### config.mk
export PLATFORM = asap7
export DESIGN_NAME = readout_sequencer
export DESIGN_NICKNAME = d
export VERILOG_FILES = /design/src/rtl/ex_control_pkg.sv /design/src/rtl/readout_sequencer_phase_timer.sv /design/src/rtl/readout_sequencer.sv
export SDC_FILE = /design/constraint.sdc
export NUM_CORES = 1
export LEC_CHECK = 0
export BUFFER_PORTS_ARGS = -buffer_cell BUFx2_ASAP7_75t_R
export CAP_MARGIN = 20
export CORE_MARGIN = 1
export CORE_UTILIZATION = 32
export CORNER = BC
export CTS_BUF_LIST = BUFx8_ASAP7_75t_R BUFx16f_ASAP7_75t_R
export CTS_CLUSTER_SIZE = 10
export DETAILED_ROUTE_END_ITERATION = 8
export HOLD_SLACK_MARGIN = 15.0
export PLACE_DENSITY = 0.61
export SKIP_LAST_GASP = 1
export SYNTH_ARGS = -nofsm -noshare
export SYNTH_HDL_FRONTEND = slang
export SYNTH_SLANG_ARGS = --single-unit
### constraint.sdc
# times in ps, capacitances in fF
create_clock -name i_Clock -period 325 [get_ports i_Clock]
set_input_delay 48.75 -clock i_Clock [delete_from_list [all_inputs] [get_ports i_Clock]]
set_output_delay 48.75 -clock i_Clock [all_outputs]
set_load 2 [all_outputs]
### src/rtl/ex_control_pkg.sv
// Shared encodings for the exposure controller and its readout sequencer.
// Main-FSM state, readout sub-state codes and the internal readout step index.
package ex_control_pkg;

    typedef enum logic [1:0] {
        s_IDLE     = 2'b00,
        s_EXPOSURE = 2'b01,
        s_READOUT  = 2'b10
    } main_state_e;

    typedef enum logic [2:0] {
        s_INIT    = 3'b000,
        s_NRE_1   = 3'b001,
        s_ADC_1   = 3'b010,
        s_NOTHING = 3'b011,
        s_NRE_2   = 3'b100,
        s_ADC_2   = 3'b101,
        s_END     = 3'b110
    } sub_state_e;

    typedef enum logic [3:0] {
        STEP_INIT   = 4'd0,
        STEP_NRE1_A = 4'd1,
        STEP_ADC_1  = 4'd2,
        STEP_NRE1_B = 4'd3,
        STEP_GAP    = 4'd4,
        STEP_NRE2_A = 4'd5,
        STEP_ADC_2  = 4'd6,
        STEP_NRE2_B = 4'd7,
        STEP_END    = 4'd8
    } step_e;

    // The unused 2'b11 main-state code behaves as IDLE everywhere.
    function automatic main_state_e norm_main(input logic [1:0] raw);
        case (raw)
            2'b01:   return s_EXPOSURE;
            2'b10:   return s_READOUT;
            default: return s_IDLE;
        endcase
    endfunction

    function automatic sub_state_e step_code(input step_e s);
        case (s)
            STEP_NRE1_A, STEP_NRE1_B: return s_NRE_1;
            STEP_ADC_1:               return s_ADC_1;
            STEP_GAP:                 return s_NOTHING;
            STEP_NRE2_A, STEP_NRE2_B: return s_NRE_2;
            STEP_ADC_2:               return s_ADC_2;
            STEP_END:                 return s_END;
            default:                  return s_INIT;
        endcase
    endfunction

endpackage

### src/rtl/readout_sequencer_phase_timer.sv
// Loadable down-counter timing one readout phase; expire_o is high once the
// count has reached zero and stays there until the next load.
module phase_timer #(
    parameter int unsigned P_MAX_CYCLES = 4,
    localparam int unsigned W = $clog2(P_MAX_CYCLES + 1)
) (
    input  logic         clk_i,
    input  logic         rst_i,
    input  logic         load_i,
    input  logic [W-1:0] value_i,
    output logic         expire_o
);

    logic [W-1:0] cnt_q;

    always_ff @(posedge clk_i) begin
        if (rst_i) begin
            cnt_q <= '0;
        end else if (load_i) begin
            cnt_q <= value_i;
        end else if (cnt_q != '0) begin
            cnt_q <= cnt_q - 1'b1;
        end
    end

    assign expire_o = (cnt_q == '0);

endmodule

### src/rtl/readout_sequencer.sv
// Exposure countdown and readout sub-FSM sequencing, driven by the main FSM state.
// step        | meaning
// STEP_INIT   | not in readout, code INIT
// STEP_NRE1_A | first NRE_1 window
// STEP_ADC_1  | ADC_1 conversion
// STEP_NRE1_B | second NRE_1 window
// STEP_GAP    | NOTHING gap
// STEP_NRE2_A | first NRE_2 window
// STEP_ADC_2  | ADC_2 conversion
// STEP_NRE2_B | second NRE_2 window
// STEP_END    | readout complete, held until main FSM leaves READOUT
module readout_sequencer
    import ex_control_pkg::*;
#(
    parameter int unsigned P_NRE_CYCLES = 2,
    parameter int unsigned P_ADC_CYCLES = 4,
    parameter int unsigned P_GAP_CYCLES = 1,
    parameter logic [4:0]  P_EXP_RESET  = 5'd30
) (
    input  logic       i_Clock,
    input  logic       i_Reset,
    input  logic [1:0] i_Main_FSM,
    input  logic [4:0] i_Exp_time,
    input  logic       i_Exp_load,
    output logic [4:0] o_count_time,
    output logic [2:0] o_RD_FSM,
    output logic       o_Busy,
    output logic       o_Done
);

    localparam int unsigned MAX_NA  = (P_NRE_CYCLES > P_ADC_CYCLES) ? P_NRE_CYCLES : P_ADC_CYCLES;
    localparam int unsigned MAX_CYC = (MAX_NA > P_GAP_CYCLES) ? MAX_NA : P_GAP_CYCLES;
    localparam int unsigned TIMER_W = $clog2(MAX_CYC + 1);

    main_state_e       main_q, main_prev_q;
    logic [4:0]        exp_q, count_q;
    step_e             step_q, step_d;
    sub_state_e        rd_q;
    logic              busy_q, done_q;
    logic              tmr_load, tmr_expire;
    logic [TIMER_W-1:0] tmr_value;

    // Timer is loaded with duration-1 so a phase lasts exactly its duration.
    function automatic logic [TIMER_W-1:0] step_reload(input step_e s);
        case (s)
            STEP_NRE1_A, STEP_NRE1_B,
            STEP_NRE2_A, STEP_NRE2_B: return TIMER_W'(P_NRE_CYCLES - 1);
            STEP_ADC_1, STEP_ADC_2:   return TIMER_W'(P_ADC_CYCLES - 1);
            STEP_GAP:                 return TIMER_W'(P_GAP_CYCLES - 1);
            default:                  return '0;
        endcase
    endfunction

    always_comb begin
        step_d    = step_q;
        tmr_load  = 1'b0;
        tmr_value = '0;
        if (main_q != s_READOUT) begin
            step_d   = STEP_INIT;
            tmr_load = 1'b1;
        end else if (main_prev_q != s_READOUT) begin
            step_d = STEP_NRE1_A;
        end else if (step_q != STEP_INIT && step_q != STEP_END && tmr_expire) begin
            step_d = step_e'(4'(step_q) + 4'd1);
        end
        if (step_d != step_q) begin
            tmr_load  = 1'b1;
            tmr_value = step_reload(step_d);
        end
    end

    phase_timer #(
        .P_MAX_CYCLES(MAX_CYC)
    ) u_phase_timer (
        .clk_i   (i_Clock),
        .rst_i   (i_Reset),
        .load_i  (tmr_load),
        .value_i (tmr_value),
        .expire_o(tmr_expire)
    );

    always_ff @(posedge i_Clock) begin
        if (i_Reset) begin
            main_q      <= s_IDLE;
            main_prev_q <= s_IDLE;
            exp_q       <= P_EXP_RESET;
            count_q     <= P_EXP_RESET;
            step_q      <= STEP_INIT;
            rd_q        <= s_INIT;
            busy_q      <= 1'b0;
            done_q      <= 1'b0;
        end else begin
            main_q      <= norm_main(i_Main_FSM);
            main_prev_q <= main_q;
            if (i_Exp_load && norm_main(i_Main_FSM) == s_IDLE) begin
                exp_q <= i_Exp_time;
            end
            case (main_q)
                s_EXPOSURE: begin
                    if (main_prev_q != s_EXPOSURE) begin
                        count_q <= exp_q;
                    end else if (count_q != 5'd0) begin
                        count_q <= count_q - 5'd1;
                    end
                end
                s_IDLE:  count_q <= exp_q;
                default: count_q <= count_q;
            endcase
            step_q <= step_d;
            rd_q   <= step_code(step_d);
            busy_q <= (step_d != STEP_INIT) && (step_d != STEP_END);
            done_q <= (step_d == STEP_END) && (step_q != STEP_END);
        end
    end

    assign o_count_time = count_q;
    assign o_RD_FSM     = rd_q;
    assign o_Busy       = busy_q;
    assign o_Done       = done_q;

endmodule

==> impl_metrics.py, run 1 <==
metrics = {
    "clock_network": {
        "ctsHtreeMaxLevel": 1,
        "clkTransAtPathRegs_ps": 14,
        "cts.sinks": 26,
        "post-cts-setup-buffer-count": 0,
        "ctsResizeCount": 0,
        "clock-root-buffer": "BUFx8",
        "cts_tree": "built",
        "cts_buffers": 3,
        "clk-insertion-delay-late_ps": 35,
        "ctsLongestPathBuffers": 2,
        "cts_hold_buffers": 0,
    },
    "floorplan": {
        "rows": 29,
        "initial_core_util_pct": 33.13,
        "die_y_um": 10.05,
        "die_w_um": 10.05,
        "die-area_um2": 101.0,
        "ios": 20,
        "coreArea_um2": 62.58,
    },
    "timing": {
        "skew_ps": 1.378,
        "finalCriticalPeriod_ps": 202.4,
        "max_slew_margin_pct": 77.39,
        "tns_ps": 0,
        "max_freq_mhz": 4941,
        "finalHoldViolations": 0,
        "finalCritPeriodShare_pct": 62.28,
        "tightest_slew_ps": 72.34,
        "slew_violations": 0,
        "rsz0062_at_grt": "false",
        "setup_viol": 0,
    },
    "synthesis": {
        "ys.flop_type": "DFFHQNx1",
        "ys_seq_elements": 26,
        "synth_top_area_share_pct": 36.57,
        "syn_area_per_cell_um2": 0.1227,
        "ys_warn_count": 1,
        "synth-seq-area-share_pct": 36.57,
        "async_flop_share_pct": 0,
        "syn-num-nets": 179,
        "syn_area_um2": 20.73,
        "yosysTopAreaCell": "DFFHQNx1",
        "synth.area.top_cells": "DFFHQNx1 (37%), AO21x1 (8.9%), NAND2x1 (5.9%)",
        "yosys-top-cells-count": "INVx1 (27), DFFHQNx1 (26), AO21x1 (21)",
        "synth_cells": 169,
        "synth.distinct_cells": 32,
        "synth.most_common_cell": "INVx1",
    },
    "power_and_ir_drop": {
        "power_density_nw_per_um2": 10030,
        "p_leak_uw": 0.01510,
        "vdd_drop_max_mv": 2.645,
    },
    "critical_path": {
        "path_common_cell": "INVx1",
        "crit-reg2reg-launch": "main_q[1]$_SDFF_PP0_",
        "cp-end-kind": "flip-flop",
        "startpoint": "main_q[1]$_SDFF_PP0_",
        "crit_path_end": "o_RD_FSM[0]$_SDFF_PP0_",
        "regToRegEndpoint": "o_RD_FSM[0]$_SDFF_PP0_",
        "cp-start-kind": "flip-flop",
        "crit_slowest_cell": "DFFHQNx1",
        "cp_data_arrival_time_ps": 231,
        "path_max_fanout": 5,
        "critical_path_class": "reg -> reg",
        "reg2regPathDepth": 6,
        "r2r_slack_ps": 123,
        "cp_cell_sequence": "INVx1 -> AND4x1 -> AND3x1 -> XNOR2x2 -> OR3x1 -> INVx1",
        "required_ps": 353,
        "cp_slowest_stage_delay_ps": 50,
    },
    "finish": {
        "regArea_um2": 7.582,
        "diodes": 0,
        "synthToLayoutAreaGrowth_pct": 15.19,
        "postLayoutCellArea_um2": 23.88,
        "layout.nets": 197,
        "layout-drive-gt1-share_pct": 29.03,
        "multi_input_area_um2": 11.45,
        "nFillCells": 313,
    },
    "routing": {
        "ant_nets": 0,
        "routed-via-count": 1430,
        "wirelength_um": 345,
        "firstDrtPassIters": 4,
        "drt_iter0_markers": 36,
        "drcViolationCount": 0,
        "routedWlPerCell_um": 1.414,
        "post_drt_via_cell_ratio": 5.861,
    },
    "global_routing": {
        "gr-total-overflow": 0,
        "grtUsageTotal_pct": 4.376,
        "grt_first_pass_wirelength_um": 567,
        "grt_max_degree": 19,
        "grt_pass1_vias": 1289,
    },
    "flow_run": {
        "max_cap_violations": 0,
    },
    "place": {
        "dp.final_hpwl_um": 255.4,
        "placement.cell_area_um2": 23.28,
        "gp_congestion": 0.5345,
        "portBuffers": 19,
    },
    "hold_path": {
        "min_path_type": "in -> reg",
    },
    "outcome": {
        "run_status": "finished clean",
    },
}
power breakdown:
group | switching (uW) | internal, uW
clock | 39.2 | 43.7
combinational | 13.9 | 13.2
sequential | 3.98 | 125
total | 57.1 | 182
how the worst min path moves through the flow:
stage	endpoint	startpoint	cells after the start	slack [ps]
floorplan	main_prev_q[1]$_SDFF_PP0_	main_q[1]$_SDFF_PP0_	1	44
global route	main_q[0]$_SDFF_PP0_	i_Main_FSM[0]	2	25
CTS	main_q[0]$_SDFF_PP0_	i_Main_FSM[0]	2	25
detailed placement	main_prev_q[1]$_SDFF_PP0_	main_q[1]$_SDFF_PP0_	1	47
global placement	main_prev_q[1]$_SDFF_PP0_	main_q[1]$_SDFF_PP0_	1	46
finish	main_q[0]$_SDFF_PP0_	i_Main_FSM[0]	2	25
per-stage QoR:
step                util (%)  hold slack [ps]  setup WS [ps]  total power (uW)  cells
detailed placement     37.21            46.67          119.6             160.7    240
floorplan                  -            44.14          129.5             154.9    169
global placement       37.21            46.16          120.3             160.7    240
CTS                    38.16            24.98          123.3             242.3    244
finish                 38.16            25.49          122.6             239.4    244
global route           38.16            25.31          116.2             246.9    244
worst max-delay path: cells and delay by family, from the launching register on:
kind          cells  cell delay (ps)
flops             1               50
simple gates      3               89
buf+inv           2               29
xor+xnor          1               27
routing by layer:
metal,part of all wire (%),vias up,routed length (um),GRT usage [%]
M7,0,-,0,0
M6,0,0,0,0
M1,-,607,-,-
M2,41,741,140,9.876
M5,4.1,0,14,2.085
M3,48,67,165,8.265
M4,7.0,15,24,1.143
sequential cells by signal, indices dropped and copies added (netlist names):
name,cells
exp_q,5
o_count_time,5
step_q,4
o_RD_FSM,3
u_phase_timer.cnt_q,3
main_prev_q,2
main_q,2
o_Busy,1
o_Done,1
layout by cell type (no fill, tap or decap), drive strengths merged:
cell type,count
INV,28
DFFHQN,26
BUF,22
AO21,21
NAND2,14
AND3,8
OR4,8
OR2,7
AND2,7
OR3,6
OA211,5
NOR2,5
OAI21,4
OA21,4
XNOR2,4
OR5,2
AND4,2
AOI21,2
AO221,2
AOI22,2
AND5,2
NAND3,2
OA31,1
NOR3,1
XOR2,1
cell type report:
| class | count | area share (%) |
|---|---|---|
| Clock buffer | 3 | 2.198 |
| Inverter | 27 | 4.945 |
| Multi-Input combinational cell | 110 | 47.92 |
| Clock inverter | 1 | 0.3053 |
| Timing Repair Buffer | 19 | 5.800 |
| Tap cell | 58 | 7.082 |
| Sequential cell | 26 | 31.75 |
cell families (layout without fill, tap and decap cells):
logic type	after synthesis	in the layout	synth area share (%)
AND/OR/NAND/NOR	64	64	30.38
flip-flops	26	26	36.57
XOR/XNOR	5	5	3.938
AO/OA/AOI/OAI	41	41	20.89
buffers and inverters	33	50	8.228
(Power assumes the default switching activity.)
==> run 2, diff against run 1 <==
- ABC_AREA: default -> 1
- clock period: 325 -> 200 ps (I/O delays scaled with it)
==> impl_metrics.py, run 2 <==
metrics = {
    "synthesis": {
        "synth_top_area_share_pct": 33.70,
        "synth.most_common_cell": "INVx1",
        "syn_area_per_cell_um2": 0.1223,
        "async_flop_share_pct": 0,
        "yosys-top-cells-count": "INVx1 (30), DFFHQNx1 (26), AO21x1 (24)",
        "yosysTopAreaCell": "DFFHQNx1",
        "syn_area_um2": 22.50,
        "synth.area.top_cells": "DFFHQNx1 (34%), AO21x1 (9.3%), NOR2x1 (7.8%)",
        "ys_warn_count": 1,
        "synth.distinct_cells": 29,
        "syn-num-nets": 194,
        "ys.flop_type": "DFFHQNx1",
        "synth_cells": 184,
        "ys_seq_elements": 26,
        "synth-seq-area-share_pct": 33.70,
    },
    "floorplan": {
        "rows": 30,
        "initial_core_util_pct": 33.40,
        "coreArea_um2": 67.36,
        "ios": 20,
        "die_w_um": 10.38,
        "die_y_um": 10.38,
        "die-area_um2": 107.8,
    },
    "place": {
        "portBuffers": 19,
        "dp_slack_ps": 0.3867,
        "dpl.cell_count": 272,
        "gp_congestion": 0.5613,
        "dp.final_hpwl_um": 291.9,
    },
    "global_routing": {
        "m3_usage_pct": 9.049,
        "grt_use_m4_pct": 1.748,
        "grt_use_m2_pct": 9.249,
        "grt_max_degree": 17,
        "grt_pass1_vias": 1479,
        "grt_first_pass_wirelength_um": 624,
        "grt_busiest_layer": "M2",
        "grtUsageTotal_pct": 4.448,
        "gr-total-overflow": 0,
    },
    "routing": {
        "routedWlPerCell_um": 1.259,
        "dr_wl_m3_um": 174,
        "drt_iter0_markers": 35,
        "post_drt_via_cell_ratio": 5.301,
        "routed-via-count": 1495,
        "wirelength_um": 355,
        "drcViolationCount": 0,
        "firstDrtPassIters": 3,
        "ant_nets": 0,
        "wl_m4_um": 26,
        "wl_m2_um": 145,
    },
    "clock_network": {
        "cts_tree": "built",
        "clock-root-buffer": "BUFx8",
        "ctsHtreeMaxLevel": 1,
        "ctsLongestPathBuffers": 2,
        "cts_buffers": 3,
        "cts.sinks": 26,
        "clkTransAtPathRegs_ps": 14,
        "clk-insertion-delay-late_ps": 35,
    },
    "power_and_ir_drop": {
        "power_frac_comb_pct": 15.3,
        "power.share.sequential_pct": 49.1,
        "p_leak_uw": 0.01784,
        "power_density_nw_per_um2": 15520,
        "vdd_drop_max_mv": 3.490,
        "internal-power_uw": 326.2,
        "swShare_pct": 24.05,
        "clock_power_share_pct": 35.6,
        "p_switching_uw": 103.3,
    },
    "outcome": {
        "run_status": "finished clean",
    },
    "timing": {
        "max_slew_margin_pct": 80.39,
        "rsz0062_at_grt": "true",
        "slew_violations": 0,
        "setup_viol": 0,
        "tns_ps": 0,
        "tightest_slew_ps": 62.75,
        "max_freq_mhz": 5106,
        "finalCritPeriodShare_pct": 97.92,
        "finalHoldViolations": 0,
        "setup_slack_ps": 4.155,
        "finalCriticalPeriod_ps": 195.8,
        "skew_ps": 1.698,
    },
    "critical_path": {
        "cp_slowest_stage_delay_ps": 50,
        "cp_data_arrival_time_ps": 222,
        "cp_cell_sequence": "NAND3x2 -> NOR2x2 -> AOI21x1 -> OAI21x1 -> OR4x2 -> AOI21x1",
        "cp-end-kind": "flip-flop",
        "path_max_fanout": 6,
        "cp-start-kind": "flip-flop",
        "path_common_cell": "AOI21x1",
        "required_ps": 226,
        "worst-path-buf-inv": 0,
        "crit_slowest_cell": "DFFHQNx2",
        "critical-path-top-delay-family": "simple AND/OR/NAND/NOR gates",
        "critical_path_class": "reg -> reg",
    },
    "finish": {
        "final_cell_mix": "INVx1 (30), DFFHQNx1 (25), AO21x1 (24), BUFx2 (23), NOR2x1 (20)",
        "synthToLayoutAreaGrowth_pct": 23.01,
        "final_common_cell": "INVx1",
        "layout-drive-gt1-share_pct": 33.33,
        "nFillCells": 350,
        "instances_no_fill": 282,
        "regArea_um2": 7.596,
        "diodes": 0,
        "layout.nets": 233,
        "multi_input_area_um2": 12.70,
    },
    "flow_run": {
        "max_cap_violations": 0,
    },
    "hold_path": {
        "min_path_type": "in -> reg",
    },
}
## run 2: cell types whose count changed after synthesis, moves of 4 or more
cell and delta:
NOR2x1 +15, OR3x1 -6, OR2x2 -7, INVx2 +4
AOI21x1 +8, OAI21x1 +7, NAND2x2 +6, NOR2x2 +7
OR4x1 -5
## run 2: what timing repair did
action	4_1_cts	5_1_grt
hold buffers	4	0
setup buffers	0	2
endpoints found under the setup margin	0	3
gates resized for setup	0	1
hold endpoints to repair	3	0
## run 2: per-layer routing
layer	up-vias	part of all wire [%]
M7	-	0
M6	0	0
M5	0	2.3
M4	8	7.3
M3	53	49
M2	783	41
M1	651	-
## run 2: kinds of logic (layout without fill, tap and decap cells)
group / Yosys count / count (layout) / synth area share [%]
compound gates: 49 / 49 / 22.36
xor+xnor: 5 / 5 / 3.694
buf+inv: 41 / 79 / 9.851
flops: 26 / 26 / 33.70
simple gates: 63 / 63 / 30.40
## run 2: stage by stage
stage          power (uW)  hold slack [ps]  instance area (um2)  utilization [%]
2_1_floorplan       266.1            30.54                22.50                -
3_3_place_gp        281.2            44.02                26.49            39.33
3_5_place_dp        281.6            44.25                26.49            39.33
4_1_cts             433.6            16.21                27.48            40.80
5_1_grt             441.4            17.00                27.67            41.08
6_report            429.6            16.51                27.67            41.08
## run 2: power groups by stage
| stage | logic (uW) | registers [uW] | clock network [uW] |
|---|---|---|---|
| 6_report | 65.6 | 211 | 153 |
| 5_1_grt | 69.2 | 211 | 161 |
| 4_1_cts | 65.8 | 211 | 157 |
| 3_5_place_dp | 64.1 | 217 | 0 |
| 3_3_place_gp | 63.9 | 217 | 0 |
| 2_1_floorplan | 48.3 | 218 | 0 |
## run 2: worst min-delay path, cell delays in order
cell and delay [ps]:
BUFx2 13, OR4x1 14, NAND2x2 5
## run 2: path summary, 6_finish.rpt
check                                      start                      to  slack [ps]  cells past startpoint
min                                      i_Reset  o_RD_FSM[2]$_SDFF_PP0_          17                      3
max          u_phase_timer.cnt_q[1]$_SDFFE_PP0P_       o_Done$_SDFF_PP0_           4                      6
min reg2reg                exp_q[4]$_SDFFE_PP1P_   exp_q[4]$_SDFFE_PP1P_          45                      2
max reg2reg  u_phase_timer.cnt_q[1]$_SDFFE_PP0P_       o_Done$_SDFF_PP0_           4                      6
## run 2: final cells by class
class	instances	share of cell area, %
inverters	36	6.270
flip-flops and latches	26	27.45
repair buffers	39	11.54
clock buffers	4	2.529
well taps	60	6.322
multi-input cells	117	45.89
